`config.mk`:
```
export PLATFORM = asap7
export DESIGN_NAME = fc_seq
export DESIGN_NICKNAME = d
export VERILOG_FILES = /design/src/rtl/fc_seq.sv
export SDC_FILE = /design/constraint.sdc
export NUM_CORES = 1
export LEC_CHECK = 0
export BUFFER_PORTS_ARGS = -buffer_cell BUFx2_ASAP7_75t_R
export CAP_MARGIN = 20
export CORE_MARGIN = 1.2
export CORE_UTILIZATION = 45
export CORNER = BC
export CTS_BUF_LIST = BUFx8_ASAP7_75t_R
export DETAILED_ROUTE_END_ITERATION = 16
export RECOVER_POWER = 50
export SETUP_SLACK_MARGIN = 50.0
export SLEW_MARGIN = 15
export SYNTH_ARGS = -nofsm -noshare
export SYNTH_HDL_FRONTEND = slang
export SYNTH_SLANG_ARGS = --single-unit
```
`constraint.sdc`:
```
# times in ps, capacitances in fF
create_clock -name clk_in -period 285 [get_ports clk_in]
set_input_delay 57 -clock clk_in [delete_from_list [all_inputs] [get_ports clk_in]]
set_output_delay 57 -clock clk_in [all_outputs]
set_load 1 [all_outputs]
```
`src/rtl/fc_seq.sv`:
```
// Time-multiplexed butterfly bit network: forward majority/XOR pass and backward
// error-spread pass with oscillator-gated weight flips. Optional macro: FC_SEQ_WLOAD_EN.
module fc_seq #(
  parameter int N           = 27,
  parameter int STRIDE_BASE = 3,
  parameter int NUM_LAYERS  = 3,
  localparam int LW         = (NUM_LAYERS > 1) ? $clog2(NUM_LAYERS) : 1
) (
  input  logic          clk_in,
  input  logic          rst_in,
  input  logic          oscillator,
  input  logic          fd_prop,
  input  logic          bk_prop,
  input  logic [N-1:0]  fin,
  input  logic [N-1:0]  bin,
`ifdef FC_SEQ_WLOAD_EN
  input  logic          wload_valid,
  input  logic [LW-1:0] wload_layer,
  input  logic [N-1:0]  wload_data,
`endif
  input  logic [LW-1:0] ctrl_rd_layer,
  output logic          busy,
  output logic          fd_prop_done,
  output logic          bk_prop_done,
  output logic [N-1:0]  fout,
  output logic [N-1:0]  bout,
  output logic [N-1:0]  control_out
);

  typedef enum logic [2:0] {
    S_IDLE  = 3'd0,
    S_FWD   = 3'd1,
    S_FDONE = 3'd2,
    S_BWD   = 3'd3,
    S_BDONE = 3'd4
  } state_t;

  localparam logic [LW:0]   NL     = NUM_LAYERS[LW:0];
  localparam logic [LW-1:0] LAST_L = NL[LW-1:0] - 1'b1;

  // (STRIDE_BASE**l) % N, reduced each step so large l cannot overflow.
  function automatic int layer_dist(input int l);
    int d;
    d = 1 % N;
    for (int k = 0; k < l; k++) d = (d * STRIDE_BASE) % N;
    return d;
  endfunction

  state_t        state_q, state_d;
  logic [LW-1:0] cnt_q, cnt_d;
  logic [N-1:0]  h_q, h_d;
  logic [N-1:0]  e_q, e_d;
  logic [N-1:0]  fout_q, fout_d;
  logic [N-1:0]  bout_q, bout_d;
  logic [N-1:0]  ctrl_q, ctrl_d;
  logic [N-1:0]  w_q [NUM_LAYERS];
  logic [N-1:0]  w_d [NUM_LAYERS];

  logic [N-1:0]  fwd_all [NUM_LAYERS];
  logic [N-1:0]  bwd_all [NUM_LAYERS];
  logic [N-1:0]  fwd_sel, bwd_sel;

  // D==0 needs no special case: MAJ(x,x,x)=x and x|x|x=x.
  for (genvar l = 0; l < NUM_LAYERS; l++) begin : g_layer
    localparam int D = layer_dist(l);
    logic [N-1:0] fwd_l, bwd_l;
    always_comb begin
      fwd_l = '0;
      bwd_l = '0;
      for (int i = 0; i < N; i++) begin
        fwd_l[i] = ((h_q[i] & h_q[(i+N-D)%N]) | (h_q[i] & h_q[(i+D)%N]) |
                    (h_q[(i+N-D)%N] & h_q[(i+D)%N])) ^ w_q[l][i];
        bwd_l[i] = e_q[i] | e_q[(i+N-D)%N] | e_q[(i+D)%N];
      end
    end
    assign fwd_all[l] = fwd_l;
    assign bwd_all[l] = bwd_l;
  end

  assign fwd_sel = fwd_all[cnt_q];
  assign bwd_sel = bwd_all[cnt_q];

  logic          wload_hit;
  logic [LW-1:0] wl_layer;
  logic [N-1:0]  wl_data;
`ifdef FC_SEQ_WLOAD_EN
  assign wload_hit = wload_valid && ({1'b0, wload_layer} < NL);
  assign wl_layer  = wload_layer;
  assign wl_data   = wload_data;
`else
  assign wload_hit = 1'b0;
  assign wl_layer  = '0;
  assign wl_data   = '0;
`endif

  always_comb begin
    state_d = state_q;
    cnt_d   = cnt_q;
    h_d     = h_q;
    e_d     = e_q;
    fout_d  = fout_q;
    bout_d  = bout_q;
    w_d     = w_q;
    ctrl_d  = ({1'b0, ctrl_rd_layer} < NL) ? w_q[ctrl_rd_layer] : '0;
    case (state_q)
      S_IDLE: begin
        // A load and an accepted start on the same edge: the pass sees the new row.
        if (wload_hit) w_d[wl_layer] = wl_data;
        if (fd_prop) begin
          state_d = S_FWD;
          cnt_d   = '0;
          h_d     = fin;
        end else if (bk_prop) begin
          state_d = S_BWD;
          cnt_d   = LAST_L;
          e_d     = bin;
        end
      end
      S_FWD: begin
        h_d = fwd_sel;
        if (cnt_q == LAST_L) begin
          fout_d  = fwd_sel;
          state_d = S_FDONE;
        end else begin
          cnt_d = cnt_q + 1'b1;
        end
      end
      S_BWD: begin
        if (oscillator) w_d[cnt_q] = w_q[cnt_q] ^ e_q;
        e_d = bwd_sel;
        if (cnt_q == '0) begin
          bout_d  = bwd_sel;
          state_d = S_BDONE;
        end else begin
          cnt_d = cnt_q - 1'b1;
        end
      end
      default: state_d = S_IDLE;
    endcase
  end

  always_ff @(posedge clk_in or negedge rst_in) begin
    if (!rst_in) begin
      state_q <= S_IDLE;
      cnt_q   <= '0;
      h_q     <= '0;
      e_q     <= '0;
      fout_q  <= '0;
      bout_q  <= '0;
      ctrl_q  <= '0;
      for (int l = 0; l < NUM_LAYERS; l++) w_q[l] <= '0;
    end else begin
      state_q <= state_d;
      cnt_q   <= cnt_d;
      h_q     <= h_d;
      e_q     <= e_d;
      fout_q  <= fout_d;
      bout_q  <= bout_d;
      ctrl_q  <= ctrl_d;
      for (int l = 0; l < NUM_LAYERS; l++) w_q[l] <= w_d[l];
    end
  end

  assign busy         = (state_q != S_IDLE);
  assign fd_prop_done = (state_q == S_FDONE);
  assign bk_prop_done = (state_q == S_BDONE);
  assign fout         = fout_q;
  assign bout         = bout_q;
  assign control_out  = ctrl_q;

endmodule

```
`asap7_excerpts/config.mk`:
```
# Some lines of asap7/config.mk
# The design's config.mk overrides what is set with ?=.
export DONT_USE_CELLS          = *x1p*_ASAP7* *xp*_ASAP7*
export DONT_USE_CELLS          += SDF* ICG*
export MIN_ROUTING_LAYER       ?= M2
export MIN_CLK_ROUTING_LAYER   ?= M4
export MAX_ROUTING_LAYER       ?= M7
```
`asap7_excerpts/tech.lef`:
```
# Some lines of asap7/lef/asap7_tech_1x_201209.lef
LAYER M1
  TYPE ROUTING ;
  DIRECTION VERTICAL ;
  PITCH 0.036 ;
  WIDTH 0.018 ;
END M1
LAYER M2
  TYPE ROUTING ;
  DIRECTION HORIZONTAL ;
  WIDTH 0.018 ;
  PITCH 0.045 0.036 ;
END M2
LAYER M3
  TYPE ROUTING ;
  DIRECTION VERTICAL ;
  PITCH 0.036 ;
  WIDTH 0.018 ;
END M3
LAYER M4
  TYPE ROUTING ;
  DIRECTION HORIZONTAL ;
  PITCH 0.048 ;
  WIDTH 0.024 ;
END M4
LAYER M5
  TYPE ROUTING ;
  DIRECTION VERTICAL ;
  PITCH 0.048 ;
  WIDTH 0.024 ;
END M5
LAYER M6
  TYPE ROUTING ;
  DIRECTION HORIZONTAL ;
  PITCH 0.064 ;
  WIDTH 0.032 ;
END M6
LAYER M7
  TYPE ROUTING ;
  DIRECTION VERTICAL ;
  PITCH 0.064 ;
  WIDTH 0.032 ;
  TYPE ROUTING ;
  DIRECTION VERTICAL ;
END M7
# Some lines of asap7/lef/asap7sc7p5t_28_R_1x_220121a.lef
SITE asap7sc7p5t
  CLASS CORE ;
  SIZE 0.054 BY 0.270 ;
END asap7sc7p5t
```
`asap7_excerpts/setRC.tcl`:
```
# Some lines of asap7/setRC.tcl
# Resistance in kohm and capacitance in fF, per um of wire. Final timing uses extracted values instead.
set_layer_rc -layer M2 -resistance 4.62311E-02 -capacitance 1.84542E-01
set_layer_rc -layer M3 -resistance 3.63251E-02 -capacitance 1.53955E-01
set_layer_rc -layer M4 -resistance 2.03083E-02 -capacitance 1.89434E-01
set_layer_rc -layer M5 -resistance 1.93005E-02 -capacitance 1.71593E-01
set_layer_rc -layer M6 -resistance 1.18619E-02 -capacitance 1.76146E-01
set_layer_rc -layer M7 -resistance 1.25311E-02 -capacitance 1.47030E-01
set_wire_rc -signal -resistance 3.23151E-02 -capacitance 1.73323E-01
set_wire_rc -clock -resistance 5.13971E-02 -capacitance 1.44549E-01
```
`asap7_excerpts/cells.lib`:
```
/* Parts of the Liberty data used for synthesis and timing (excerpt, values as in the source).
   Cells: for some kinds of gate, the type with the most total area after synthesis of run 1. Some
   cells of the worst setup path after synthesis of run 1 are included. Delay tables are given for
   some arcs of that path, cut to the rows and columns near its slews and loads. Of an arc's
   conditions, only those that set its delay on the path are kept. All files have the units and
   conditions of the first. Other cells, attributes and tables are omitted. */
/* asap7/lib/NLDM/asap7sc7p5t_AO_RVT_FF_nldm_211120.lib.gz */
library (asap7sc7p5t_AO_RVT_FF_nldm_211120) {
  delay_model : table_lookup;
  capacitive_load_unit (1,ff);
  leakage_power_unit : "1pW";
  time_unit : "1ps";
  voltage_unit : "1V";
  input_threshold_pct_fall : 50;
  input_threshold_pct_rise : 50;
  nom_temperature : 0;
  nom_voltage : 0.77;
  output_threshold_pct_fall : 50;
  output_threshold_pct_rise : 50;
  slew_lower_threshold_pct_fall : 10;
  slew_lower_threshold_pct_rise : 10;
  slew_upper_threshold_pct_fall : 90;
  slew_upper_threshold_pct_rise : 90;
  operating_conditions (PVT_0P77V_0C) {
    process : 1;
    temperature : 0;
    voltage : 0.77;
  }
  cell (AO21x1_ASAP7_75t_R) {
    area : 0.08748;
    leakage_power () {
      value : 82.0151;
    }
    pin (Y) {
      direction : output;
      function : "(A1 * A2) + (B)";
      max_capacitance : 46.08;
    }
    pin (A1) {
      direction : input;
      capacitance : 0.620008;
    }
    pin (A2) {
      direction : input;
      capacitance : 0.634173;
    }
    pin (B) {
      direction : input;
      capacitance : 0.634463;
    }
  }
}
/* asap7/lib/NLDM/asap7sc7p5t_INVBUF_RVT_FF_nldm_220122.lib.gz */
library (asap7sc7p5t_INVBUF_RVT_FF_nldm_211120) {
  lu_table_template (delay_template_7x7_x1) {
    variable_1 : input_net_transition;
    variable_2 : total_output_net_capacitance;
  }
  cell (BUFx2_ASAP7_75t_R) {
    area : 0.0729;
    pin (Y) {
      direction : output;
      function : "A";
      max_capacitance : 92.16;
      timing () {
        related_pin : "A";
        timing_sense : positive_unate;
        timing_type : combinational;
        cell_fall (delay_template_7x7_x1) {
          index_1 ("5, 10, 20");
          index_2 ("5.76, 11.52");
          values ( \
            "19.421, 26.363", \
            "21.0313, 27.9712", \
            "24.1683, 31.066" \
          );
        }
      }
    }
    pin (A) {
      direction : input;
      capacitance : 0.577042;
    }
  }
  cell (BUFx3_ASAP7_75t_R) {
    area : 0.08748;
    pin (Y) {
      direction : output;
      function : "A";
      max_capacitance : 92.16;
      timing () {
        related_pin : "A";
        timing_sense : positive_unate;
        timing_type : combinational;
        cell_fall (delay_template_7x7_x1) {
          index_1 ("10, 20, 40, 80");
          index_2 ("11.52, 23.04, 46.08");
          values ( \
            "22.91, 31.9999, 49.9048", \
            "26.0084, 35.091, 52.977", \
            "30.9357, 40.0614, 57.9568", \
            "37.8172, 47.0131, 64.9496" \
          );
        }
      }
    }
    pin (A) {
      direction : input;
      capacitance : 0.693513;
    }
  }
  cell (INVx1_ASAP7_75t_R) {
    area : 0.04374;
    pin (Y) {
      direction : output;
      function : "!A";
      max_capacitance : 46.08;
      timing () {
        related_pin : "A";
        timing_sense : negative_unate;
        timing_type : combinational;
        cell_rise (delay_template_7x7_x1) {
          index_1 ("10, 20");
          index_2 ("2.88, 5.76, 11.52");
          values ( \
            "12.5882, 20.1878, 35.2695", \
            "16.0743, 23.6779, 38.7117" \
          );
        }
      }
    }
    pin (A) {
      direction : input;
      capacitance : 0.683716;
    }
  }
}
/* asap7/lib/NLDM/asap7sc7p5t_OA_RVT_FF_nldm_211120.lib.gz */
library (asap7sc7p5t_OA_RVT_FF_nldm_211120) {
  lu_table_template (delay_template_7x7_x1) {
    variable_1 : input_net_transition;
    variable_2 : total_output_net_capacitance;
  }
  cell (OA31x2_ASAP7_75t_R) {
    area : 0.2187;
    leakage_power () {
      value : 137.086;
    }
    pin (Y) {
      direction : output;
      function : "(A1 * B1) + (A2 * B1) + (A3 * B1)";
      max_capacitance : 92.16;
    }
    pin (A1) {
      direction : input;
      capacitance : 0.976859;
    }
    pin (A2) {
      direction : input;
      capacitance : 0.981166;
    }
    pin (A3) {
      direction : input;
      capacitance : 1.15869;
    }
    pin (B1) {
      direction : input;
      capacitance : 0.556164;
    }
  }
  cell (OAI22x1_ASAP7_75t_R) {
    area : 0.1458;
    pin (Y) {
      direction : output;
      function : "(!A1 * !A2) + (!B1 * !B2)";
      max_capacitance : 46.08;
      timing () {
        related_pin : "A2";
        timing_sense : negative_unate;
        timing_type : combinational;
        when : "(!A1 * B1 * !B2)";
        cell_rise (delay_template_7x7_x1) {
          index_1 ("10, 20, 40");
          index_2 ("0.72, 1.44");
          values ( \
            "8.87031, 10.8412", \
            "11.1002, 13.6362", \
            "14.253, 17.5424" \
          );
        }
      }
    }
    pin (A1) {
      direction : input;
      capacitance : 1.19764;
    }
    pin (A2) {
      direction : input;
      capacitance : 1.33519;
    }
    pin (B1) {
      direction : input;
      capacitance : 1.10439;
    }
    pin (B2) {
      direction : input;
      capacitance : 1.24926;
    }
  }
}
/* asap7/lib/NLDM/asap7sc7p5t_SIMPLE_RVT_FF_nldm_211120.lib.gz */
library (asap7sc7p5t_SIMPLE_RVT_FF_nldm_250407) {
  lu_table_template (delay_template_7x7) {
    variable_1 : input_net_transition;
    variable_2 : total_output_net_capacitance;
  }
  cell (NAND2x2_ASAP7_75t_R) {
    area : 0.1458;
    pin (Y) {
      direction : output;
      function : "(!A) + (!B)";
      max_capacitance : 92.16;
      timing () {
        related_pin : "B";
        timing_sense : negative_unate;
        timing_type : combinational;
        cell_fall (delay_template_7x7) {
          index_1 ("40, 80, 160");
          index_2 ("5.76, 11.52");
          values ( \
            "17.5801, 25.558", \
            "21.7986, 32.4248", \
            "26.2761, 40.5253" \
          );
        }
      }
    }
    pin (A) {
      direction : input;
      capacitance : 2.09909;
    }
    pin (B) {
      direction : input;
      capacitance : 2.22176;
    }
  }
  cell (XNOR2x2_ASAP7_75t_R) {
    area : 0.16038;
    cell_leakage_power : 154.365;
    leakage_power () {
      value : 154.365;
    }
    pin (Y) {
      direction : output;
      function : "(A * B) + (!A * !B)";
      max_capacitance : 92.16;
    }
    pin (A) {
      direction : input;
      capacitance : 1.08224;
    }
    pin (B) {
      direction : input;
      capacitance : 1.01434;
    }
  }
}
/* asap7/lib/NLDM/asap7sc7p5t_SEQ_RVT_FF_nldm_220123.lib */
library (asap7sc7p5t_SEQ_RVT_FF_nldm_220123) {
  cell (DFFASRHQNx1_ASAP7_75t_R) {
    area : 0.37908;
    leakage_power () {
      value : 190.671;
    }
    pin (QN) {
      direction : output;
      function : "IQN";
      max_capacitance : 46.08;
    }
    pin (CLK) {
      direction : input;
      capacitance : 0.503152;
    }
    pin (D) {
      direction : input;
      capacitance : 0.623429;
    }
    pin (RESETN) {
      direction : input;
      capacitance : 0.802909;
    }
    pin (SETN) {
      direction : input;
      capacitance : 1.16446;
    }
    ff (IQN,IQNN) {
      clear : "!SETN";
      clocked_on : "CLK";
      next_state : "!D";
      preset : "!RESETN";
    }
  }
}
```
Word level (Yosys, flattened, before mapping) --
Cells that the tools add are included.
Word-level totals: output and inout bits 84, flip-flop bits (word level) 221, bits in writable memories 0, input bits 61, memory bits (read-only) 0, memories kept 0, bits in latches 0, logic and storage cells 617
Operators by class: shifts and indexed selects 0, divide/modulo/power cells 0, order comparisons 4, reduce and logical (&&, ||, !) cells 14, add/sub/neg operators 2, $mul 0, equality and inequality tests 13, bitwise operators 543, multiplexer cells 31
Operator list (count):
- $mux W27 | 13
- $or A1 B1 Y1 | 324
- $bmux W27 S2 | 4
- $and A1 B1 Y1 | 135
- $pmux W27 S2 | 2
- $bwmux W81 | 1
- $xor A1 B1 Y1 | 81
- $demux W27 S2 | 1
- $xor A27 B27 Y27 | 1
- $ne A2 B2 Y1 const B | 7
- $mux W3 | 4
- $pmux W3 S3 | 1
- $mux W2 | 4
- $reduce_and A2 Y1 | 4
- $eq A3 B2 Y1 const B | 2
- $ge A3 B3 Y1 const B | 2
- $not A2 Y3 | 2
- $pmux W2 S3 | 1
- $reduce_and A3 Y1 | 2
- $reduce_bool A3 Y1 | 2
- $reduce_and A4 Y1 | 1
- $reduce_bool A2 Y1 | 2
- $eq A3 B1 Y1 const B | 1
- $eq A3 B3 Y1 const B | 1
- other kinds (9) | 9

Longest topological paths before layout --
Gate-level depths: netlist of run 1.
depth after elaboration 8, gate-level depth with buffers 8, gate-level depth less buffers 5

Worst setup path after synthesis of run 1 --
OpenSTA, ideal clock, no wires.
kind input-to-reg, start point input port ctrl_rd_layer[1], end point register ctrl_q[10] (netlist: control_out[10]), required time 269.2 ps, cell stages on the path 5, slack 97.4 ps, library setup time 15.8 ps, buffers on the path 2, data arrival time 171.8 ps, cells stage by stage BUFx2 > INVx1 > NAND2x2 > BUFx3 > OAI22x1
On the way: longest elaborated chain between the ends 5, elaborated cells between the ends (all ways) 6, classes of those cells order compare (1); mux (4); bitwise (1)
Ends and longest elaborated chain:
- start, declared | line 21 | input logic [LW-1:0] ctrl_rd_layer,
- $not A2 Y3 (implied by the code) | line 104 | ctrl_d = ({1'b0, ctrl_rd_layer} < NL) ? w_q[ctrl_rd_layer] : '0;
- $bmux W27 S2 | line 104
- $mux W27 (implied by the code) (2 in series) | line 104
- $mux W27 * | line 104
- via ctrl_d[10] | line 55 | logic [N-1:0] ctrl_q, ctrl_d;
- end signal, assigned | line 159 | ctrl_q <= ctrl_d;
- end, declared | line 55
The timed path passes the listed nets; every way through them passes the cells marked *. The select of a mux whose other input is x is not followed. A chain may end at the register's enable or synchronous reset.

Worst setup path after layout of run 1 --
start point register cnt_q[0], end point register fout_q[15] (netlist: fout[15])
On the way: longest elaborated chain between the ends 4, elaborated cells between the ends (all ways) 6, classes of those cells eq/ne (1); mux (3); bitwise (1); reduce/logical (1)
Ends and longest elaborated chain:
- start, declared | line 50 | logic [LW-1:0] cnt_q, cnt_d;
- start signal, assigned | line 154 | cnt_q <= cnt_d;
- $not A2 Y3 (implied by the code) | line 80 | assign fwd_sel = fwd_all[cnt_q];
- $bmux W27 S2 | line 80
- $mux W27 (implied by the code) (2 in series) | line 80
- end signal, assigned | line 157 | fout_q <= fout_d;
- end, declared | line 53 | logic [N-1:0] fout_q, fout_d;
Parallel ways exist; a longest one is shown, timed or not. The select of a mux whose other input is x is not followed.

Cells and area after synthesis of run 1, for the excerpt's cell types --
Instances and area:
- DFFASRHQNx1 | count 221, area of all instances 83.777 um2
- OA31x2 | count 81, area of all instances 17.715 um2
- AO21x1 | count 165, area of all instances 14.434 um2
- XNOR2x2 | count 56, area of all instances 8.981 um2
- BUFx2 | count 114, area of all instances 8.311 um2
- INVx1 | count 167, area of all instances 7.305 um2
- OAI22x1 | count 27, area of all instances 3.937 um2
- BUFx3 | count 34, area of all instances 2.974 um2
- NAND2x2 | count 3, area of all instances 0.437 um2
- types not in the excerpt (28) | count 690, area of all instances 76.895 um2
- total | count 1558, area of all instances 224.765 um2

Slew, load and delay along the worst setup path after synthesis of run 1 --
OpenSTA, ideal clock, no wires.
Launch: kind input-to-reg, input arrival 57.0 ps
Arc by arc:
- BUFx2 | arc A to Y, edge in and out fall to fall, input slew 0.0 ps, fanout 10, load capacitance 5.88 fF, arc delay 18.0 ps
- INVx1 | arc A to Y, edge in and out fall to rise, input slew 17.5 ps, fanout 10, load capacitance 7.81 fF, arc delay 28.2 ps
- NAND2x2 | arc B to Y, edge in and out rise to fall, input slew 48.6 ps, fanout 9, load capacitance 10.73 fF, arc delay 25.9 ps
- BUFx3 | arc A to Y, edge in and out fall to fall, input slew 35.4 ps, fanout 10, load capacitance 13.34 fF, arc delay 31.2 ps
- OAI22x1 | arc A2 to Y, edge in and out fall to rise, input slew 25.5 ps, fanout 1, load capacitance 0.62 fF, arc delay 11.6 ps
End of the path: data arrival time 171.8 ps, required time 269.2 ps, slack 97.4 ps

==> results of run 1 <==
report_power, final:
group	internal (mW)	total, mW	switching [mW]	leakage, nW
clock	0.592	1.02	0.433	5.91
combinational	3.35	6.19	2.85	92.1
sequential	2.07	2.95	0.877	26.4
path summary, 6_finish.rpt:
check	cells past startpoint	start	to	slack (ps)
worst max-delay path	6	cnt_q[0]$_DFFE_PN0P_	fout[15]$_DFFE_PN0P_	45
worst min-delay path	4	bin[22]	e_q[22]$_DFFE_PN0P_	16
worst max register to register	6	cnt_q[0]$_DFFE_PN0P_	fout[15]$_DFFE_PN0P_	45
worst min register to register	1	w_q[43]$_DFFE_PN0P_	control_out[16]$_DFF_PN0_	36
max in group asynchronous	2	rst_in	bout[0]$_DFFE_PN0P_	137
min in group asynchronous	1	rst_in	fout[8]$_DFFE_PN0P_	25
logic make-up after synthesis:
| kind of cell | after synthesis | share of synthesized area |
|---|---|---|
| xor gates and xnor gates | 83 | 0.0592 |
| and+or+nand+nor | 333 | 0.142 |
| AOI/OAI and AO/OA | 521 | 0.294 |
| adders and majority gates | 63 | 0.0368 |
| DFF | 221 | 0.373 |
| buffers and inverters | 336 | 0.0948 |
| other | 1 | 0.000195 |
timing repair:
action | in CTS | in global routing
resized for setup | 1 | 6
pin swaps | 0 | 1
setup endpoints to repair | 3 | 85
setup buffers | 4 | 6
state kept, by name, indices dropped and copies added (netlist names):
register / count
h_q: 27
fout: 27
cnt_q: 2
control_out: 27
bout: 27
state_q: 3
e_q: 27
w_q: 81
synth_stat cells (2+ instances only):
cell type	n
DFFASRHQNx1	221
XNOR2x2	56
OR3x1	42
XOR2x2	27
OA31x2	81
NAND2x2	3
BUFx2	114
AO21x1	165
AND2x2	69
AOI211x1	24
AO221x1	3
BUFx6f	10
BUFx4f	3
AND3x1	70
INVx1	167
OA211x2	81
MAJx2	63
AND4x1	27
NAND2x1	87
NAND3x1	2
OAI22x1	27
OA21x2	60
NOR3x1	27
AOI21x1	51
AO22x1	28
BUFx12f	2
OR4x1	2
INVx2	4
BUFx3	34
layout make-up:
class | instances | area, um^2 | share of cell area
timing repair buffer | 197 | 15.8 | 0.0636
tap | 164 | 4.78 | 0.0193
multi-input combinational | 1000 | 120 | 0.482
clock buffer | 37 | 6.47 | 0.0261
inverter | 173 | 7.70 | 0.0310
tie | 221 | 9.67 | 0.0389
sequential | 221 | 83.8 | 0.337
clock inverter | 9 | 0.510 | 0.00205
worst max-delay path: stages (launching register included):
cell	delay (ps)
DFFASRHQNx1	51
BUFx3	18
INVx1	30
OR4x1	56
BUFx3	34
AO21x1	22
OA21x2	13
per-layer routing:
metal | vias to the layer above | global-route usage | wire [um]
M7 | - | 0 | 0
M6 | 0 | 0 | 3
M5 | 2 | 0.0164 | 111
M4 | 114 | 0.0253 | 544
M3 | 1001 | 0.235 | 2930
M2 | 9357 | 0.262 | 2230
M1 | 5733 | - | -
==> key figures, run 1 <==
Yosys
  • Syn Inst Count: 1558
  • Post-Syn Area: 225 um^2
  • Top cells by area, synth: DFFASRHQNx1 (37%), OA31x2 (7.9%), AO21x1 (6.4%)
  • Post-synth cell types: 37
  • Syn avg cell area: 0.144 um^2
  • Yosys top cell area share: 0.373
  • Synth Flop Type: DFFASRHQNx1
  • Synthesis-stage register bit count: 221
  • Ys Warns: 1
  • Register area share after synthesis: 0.373
  • Post-synth ARST share: 1.00
  • Synth area leader: DFFASRHQNx1

Setup path
  • Worst setup EP type: register
  • Setup crit start kind: register
  • Critical Path RT: 343 ps
  • Critical path class: reg2reg
  • CP arrival: 299 ps
  • Crit path max fanout: 20

Placement
  • Inst Count DP: 1966
  • I/O Buffers: 144
  • Gpl congestion: 0.564
  • Dpl ws: 56.5 ps
  • Hpwl dp: 4.10 mm
  • Area post-placement: 241 um^2

Run status
  • Failing checks: capacitance limit
  • Status: finished with violations

Clocking
  • CTS Root Cell: BUFx8
  • Total CTS buffers: 27
  • CTS clk-pin slew, worst paths: 12 ps
  • Hold-fix buffers, CTS: 0
  • Clk Latency, worst-skew pair: 65 ps
  • H-Tree Depth: 1
  • Max Root-Sink Buffers: 3
  • CTS tree: done
  • Clock Sinks: 221

Run
  • Max-cap violations: 1

Floorplanning
  • Core area: 494 um^2
  • Row cnt: 82
  • Initial Utilization: 0.455
  • IO Count: 145
  • Die area: 613 um^2
  • Die height: 24.7 um
  • Chip Width: 24.7 um

STA
  • Slew HR: 0.00948
  • Final WS setup: 44.5 ps
  • Fmax achieved: 4.16 GHz
  • Final Max Slew Viols: 0
  • Fin crit share: 0.844
  • Final min period: 240 ps
  • Setup TNS: 0 ps
  • Clk_skew: 4.43 ps
  • Fin. Hold Viols: 0
  • Worst slew pin tran: 317 ps
  • Final setup vio count: 0
  • Hold_ws: 16.1 ps
  • Unrepaired setup endpoints after global routing: yes

Detailed routing
  • DRT iter0 DRCs: 382
  • Via count: 16200
  • Final ANT Viol Nets: 0
  • Drt pass-1 iters: 4
  • DR DRC count: 0
  • WL per Instance: 2.88 um
  • Post-DR vias/cell: 8.02
  • Final WL: 5.82 mm

Min path
  • Type of the tightest min-delay check: in2reg

Power and ir drop
  • Pleak: 124 nW
  • Total power divided by cell area: 41000 nW/um^2
  • Final Power: 10.2 mW
  • Maximum vdd ir drop: 10.1 mV

Final layout
  • Final cell count without fillers: 2022
  • Fin util: 0.503
  • Ratio of cells with drive above 1 in the final layout: 0.372
  • Synth-to-Final Area Change: 10.5%
  • Fillers: 2580
  • Diodes inserted: 0
  • Final-stage net count: 1902
  • Commonest non-fill, non-tap cells in the layout: DFFASRHQNx1 (221), TIEHIx1 (221), INVx1 (171)
  • Final instance area: 248 um^2

GRT
  • Vias in the first global route: 14200
  • First-pass GRT wire length: 8.50 mm
  • GRT overflow: 0
  • Largest net degree at the start of global routing: 65
  • All-Layer GR Usage: 0.111
Note: power is estimated with default switching activity, not from simulation.
==> run 2: changes to the inputs <==
--- a/config.mk
+++ b/config.mk
@@ -12,6 +12,7 @@
 export CORNER = BC
 export CTS_BUF_LIST = BUFx8_ASAP7_75t_R
 export DETAILED_ROUTE_END_ITERATION = 16
+export PLACE_DENSITY = 0.67
 export RECOVER_POWER = 50
 export SETUP_SLACK_MARGIN = 50.0
 export SLEW_MARGIN = 15
==> constraint.sdc (replaced) <==
# times in ps, capacitances in fF
create_clock -name clk_in -period 210 [get_ports clk_in]
set_input_delay 42 -clock clk_in [delete_from_list [all_inputs] [get_ports clk_in]]
set_output_delay 42 -clock clk_in [all_outputs]
set_load 1 [all_outputs]
==> key figures, run 2 (synthesized netlist as in run 1, its figures left out) <==
Final layout
  • Diodes inserted: 0
  • Final instance area: 274 um^2
  • Final-stage net count: 2071
  • Max FFs per register: 81
  • Final cell count without fillers: 2194
  • Biggest register: w_q
  • Commonest non-fill, non-tap cells in the layout: DFFASRHQNx1 (221), TIEHIx1 (221), INVx1 (171)
  • Synth-to-Final Area Change: 21.9%
  • Ratio of cells with drive above 1 in the final layout: 0.443
  • Fin util: 0.555

Clocking
  • Clk Latency, worst-skew pair: 66 ps
  • Clock Sinks: 221
  • H-Tree Depth: 1
  • Max Root-Sink Buffers: 3
  • CTS tree: done
  • Total CTS buffers: 27
  • CTS clk-pin slew, worst paths: 12 ps
  • CTS Root Cell: BUFx8

GRT
  • All-Layer GR Usage: 0.114
  • Largest net degree at the start of global routing: 63
  • GRT overflow: 0
  • M4 Usage GRT: 0.0221
  • Vias in the first global route: 15100
  • First-pass GRT wire length: 8.83 mm
  • Grt M3 use: 0.241
  • GRT Max-Usage Layer: M2
  • GR Util M2: 0.272

Setup path
  • Critical Path RT: 259 ps
  • Setup crit start kind: register
  • Critical path class: reg2reg
  • Crit path max fanout: 5
  • CP arrival: 264 ps
  • Worst setup EP type: register

Detailed routing
  • Post-DR vias/cell: 7.85
  • WL per Instance: 2.77 um
  • Final WL: 6.08 mm
  • DR DRC count: 0
  • Drt pass-1 iters: 4
  • DRT iter0 DRCs: 334
  • Via count: 17200
  • Final ANT Viol Nets: 0

STA
  • Final setup vio count: 18
  • Fin. Hold Viols: 0
  • Worst slew pin tran: 225 ps
  • Hold_ws: 2.14 ps
  • Unrepaired setup endpoints after global routing: yes
  • Final min period: 215 ps
  • Fmax achieved: 4.65 GHz
  • Fin crit share: 1.02
  • Slew HR: 0.296
  • Clk_skew: 5.46 ps
  • Final Max Slew Viols: 0
  • Final WS setup: -4.84 ps

Power and ir drop
  • Final Power: 15.2 mW
  • Pleak: 155 nW
  • Total power divided by cell area: 55400 nW/um^2
  • Maximum vdd ir drop: 15.0 mV

Placement
  • Hpwl dp: 4.28 mm
  • Area post-placement: 250 um^2
  • Inst Count DP: 2028
  • Gpl congestion: 0.616
  • I/O Buffers: 144

Floorplanning
  • Initial Utilization: 0.455
  • Core area: 494 um^2
  • Die area: 613 um^2
  • Die height: 24.7 um
  • Chip Width: 24.7 um
  • IO Count: 145
  • Row cnt: 82

Run
  • Max-cap violations: 0

Min path
  • Type of the tightest min-delay check: in2reg

Run status
  • Failing checks: setup timing
  • Status: finished with violations
==> run 2: where the power goes <==
part	internal, mW	switching [mW]	total [mW]
sequential	2.82	0.957	3.77
clock	0.826	0.595	1.42
combinational	5.56	4.43	9.99
total	9.20	5.98	15.2
==> run 2: routing by layer <==
metal,up-vias,wire (um)
M7,-,0
M6,0,0
M5,0,161
M4,115,689
M3,1286,3040
M2,9761,2190
M1,6071,-
==> run 2: final timing paths <==
| path | end | cells after the start | from | slack, ps |
|---|---|---|---|---|
| worst max-delay path | e_q[0]$_DFFE_PN0P_ | 9 | state_q[2]$_DFFE_PN0P_ | -5 |
| worst min-delay path | e_q[8]$_DFFE_PN0P_ | 4 | bin[8] | 2 |
| worst max register to register | e_q[0]$_DFFE_PN0P_ | 9 | state_q[2]$_DFFE_PN0P_ | -5 |
| worst min register to register | control_out[24]$_DFF_PN0_ | 1 | w_q[51]$_DFFE_PN0P_ | 37 |
| max in group asynchronous | control_out[10]$_DFF_PN0_ | 4 | rst_in | 74 |
| min in group asynchronous | bout[26]$_DFFE_PN0P_ | 3 | rst_in | 12 |
==> run 2: timing repair <==
action | in CTS | in global routing
gates cloned | 23 | 6
hold buffers | 22 | 0
gates resized for setup | 110 | 90
endpoints found under the setup margin | 277 | 278
setup buffers | 34 | 32
pin swaps | 27 | 47
endpoints found under the hold margin | 37 | 0
==> run 2: layout make-up <==
type	count	area (um^2)
Fill cell	2461	220
Multi-Input combinational cell	1000	123
Sequential cell	221	83.8
Timing Repair Buffer	366	37.3
Tie cell	221	9.67
Inverter	173	7.84
Clock buffer	38	6.65
Tap cell	164	4.78
Clock inverter	11	0.598
==> run 2: through the flow <==
step                setup TNS (ps)  setup slack (ps)
floorplan                        0              30.6
finish                       -28.6             -4.84
CTS                          -9.86             -3.99
global route                  -172             -8.03
detailed placement               0              7.77
global placement                 0              8.55
==> run 2: critical path, cell delays in order, from the launching register on <==
cell         delay [ps]
DFFASRHQNx1          48
BUFx3                19
AND3x4               21
INVx4                 6
BUFx6f               11
BUFx6f               11
OR3x2                32
BUFx6f               19
AO221x1              24
OAI21x1               7
==> run 3: changes to the inputs <==
--- a/config.mk
+++ b/config.mk
@@ -7,12 +7,14 @@
 export LEC_CHECK = 0
 export BUFFER_PORTS_ARGS = -buffer_cell BUFx2_ASAP7_75t_R
 export CAP_MARGIN = 20
+export CELL_PAD_IN_SITES_DETAIL_PLACEMENT = 1
+export CELL_PAD_IN_SITES_GLOBAL_PLACEMENT = 2
 export CORE_MARGIN = 1.2
-export CORE_UTILIZATION = 45
+export CORE_UTILIZATION = 38
 export CORNER = BC
 export CTS_BUF_LIST = BUFx8_ASAP7_75t_R
 export DETAILED_ROUTE_END_ITERATION = 16
-export PLACE_DENSITY = 0.67
+export PLACE_DENSITY_LB_ADDON = 0.1
 export RECOVER_POWER = 50
 export SETUP_SLACK_MARGIN = 50.0
 export SLEW_MARGIN = 15
==> key figures, run 3 (synthesized netlist as in run 1, its figures left out) <==
Run status
  • Status: finished with violations
  • Failing checks: setup timing

STA
  • Final setup vio count: 53
  • Fin. Hold Viols: 0
  • Unrepaired setup endpoints after global routing: yes
  • Worst slew pin tran: 204 ps
  • Hold_ws: 11.6 ps
  • Final min period: 218 ps
  • Fin crit share: 1.04
  • Final WS setup: -7.54 ps
  • Fmax achieved: 4.60 GHz
  • Clk_skew: 5.10 ps
  • Slew HR: 0.364
  • Final Max Slew Viols: 0

Min path
  • Type of the tightest min-delay check: in2reg

Clocking
  • Total CTS buffers: 28
  • Clock Sinks: 221
  • CTS clk-pin slew, worst paths: 12 ps
  • CTS Root Cell: BUFx8
  • Clk Latency, worst-skew pair: 66 ps
  • H-Tree Depth: 1
  • Max Root-Sink Buffers: 3
  • CTS tree: done

Setup path
  • Delay-heaviest family, CP: buffers and inverters
  • Setup crit start kind: register
  • Worst setup EP type: register
  • Critical path class: reg2reg
  • Critical Path RT: 263 ps
  • CP arrival: 271 ps
  • R2r setup slk: -8 ps
  • Critical path buffers and inverters: 6
  • CP Cell Sequence: BUFx3, INVx3, BUFx3, OR5x2, BUFx6f, BUFx6f, BUFx12f, NAND2x2, OA31x2
  • CP max stage delay: 48 ps
  • Crit path max fanout: 7
  • CP max-delay cell: DFFASRHQNx1

Final layout
  • Synth-to-Final Area Change: 28.8%
  • Final cell count without fillers: 2337
  • Ratio of cells with drive above 1 in the final layout: 0.478
  • Final-stage net count: 2198
  • Commonest non-fill, non-tap cells in the layout: BUFx3 (270), DFFASRHQNx1 (221), TIEHIx1 (221)
  • Most common cell after layout, fill and taps aside: BUFx3
  • Diodes inserted: 0
  • Max FFs per register: 81
  • Biggest register: w_q

Detailed routing
  • Final ANT Viol Nets: 0
  • Drt pass-1 iters: 4
  • WL per Instance: 3.12 um
  • Post-DR vias/cell: 7.70
  • Final WL: 7.29 mm
  • Via count: 18000
  • DRT iter0 DRCs: 245
  • DR DRC count: 0

Placement
  • Hpwl dp: 4.95 mm
  • Inst Count DP: 2075
  • Gpl congestion: 0.580
  • Dpl ws: 0.792 ps
  • I/O Buffers: 144

Floorplanning
  • Row cnt: 89
  • Initial Utilization: 0.386
  • Chip Width: 26.7 um
  • Core area: 583 um^2
  • Die area: 714 um^2
  • IO Count: 145
  • Die height: 26.7 um

Power and ir drop
  • Sw Ratio: 0.391
  • P_sw: 6.33 mW
  • Maximum vdd ir drop: 12.5 mV
  • Internal power: 9.85 mW
  • Total power divided by cell area: 55900 nW/um^2
  • Reg power frac: 0.226
  • Final Power: 16.2 mW
  • Clock network power share: 0.090
  • Pleak: 173 nW
  • Comb pwr share: 0.683

GRT
  • Largest net degree at the start of global routing: 51
  • Vias in the first global route: 16300
  • All-Layer GR Usage: 0.120
  • GRT overflow: 0
  • First-pass GRT wire length: 10.4 mm

Run
  • Max-cap violations: 0
run 3: worst reg2reg max path: stages, from the launching register on:
cell,delay [ps]
DFFASRHQNx1,48
BUFx3,19
INVx3,6
BUFx3,17
OR5x2,35
BUFx6f,20
BUFx6f,17
BUFx12f,15
NAND2x2,9
OA31x2,22
run 3: worst paths after layout:
path / startpoint / end / cells past startpoint
max in group asynchronous: rst_in / e_q[14]$_DFFE_PN0P_ / 3
hold reg to reg: w_q[50]$_DFFE_PN0P_ / control_out[23]$_DFF_PN0_ / 1
min in group asynchronous: rst_in / control_out[13]$_DFF_PN0_ / 2
setup / recovery: state_q[2]$_DFFE_PN0P_ / w_q[78]$_DFFE_PN0P_ / 9
hold / removal: bin[3] / e_q[3]$_DFFE_PN0P_ / 5
setup reg to reg: state_q[2]$_DFFE_PN0P_ / w_q[78]$_DFFE_PN0P_ / 9
run 3: layer usage:
metal | up-vias | share of wire | routed length (um) | global-route usage
M1 | 6329 | - | - | -
M2 | 10600 | 0.39 | 2850 | 0.276
M3 | 950 | 0.52 | 3780 | 0.264
M4 | 141 | 0.070 | 510 | 0.0205
M5 | 0 | 0.021 | 153 | 0.0176
M6 | 0 | 0 | 0 | 0
M7 | - | 0 | 0 | 0
run 3: what timing repair did:
action,in CTS,in global routing
endpoints found under the hold margin,46,0
gates cloned,35,5
endpoints found under the setup margin,278,278
setup buffers,99,46
pin swaps,84,19
hold buffers,25,0
gates resized for setup,237,61
run 3: stage by stage:
step,util,area [um^2],TNS [ps]
2_1_floorplan,-,239,0
3_5_place_dp,0.435,253,0
3_3_place_gp,0.435,253,0
4_1_cts,0.488,284,-20.5
6_report,0.497,290,-168
5_1_grt,0.497,290,-568
run 3: layout make-up:
class / instances / area (um^2)
clock buffer: 38 / 6.65
clock inverter: 14 / 0.787
fill: 3795 / 293
inverter: 173 / 7.86
multi-input combinational: 1000 / 124
sequential: 221 / 83.8
tap: 178 / 5.19
tie: 221 / 9.67
timing repair buffer: 492 / 51.9
run 3: power by group through the flow:
stage                     combinational (mW)  clock (mW)  sequential (mW)
after floorplan                         8.33           0             3.27
after global placement                  9.35           0             3.68
after detailed placement                9.43           0             3.69
after CTS                               10.7        1.48             3.66
after global routing                    11.4        1.53             3.71
final                                   11.1        1.46             3.66
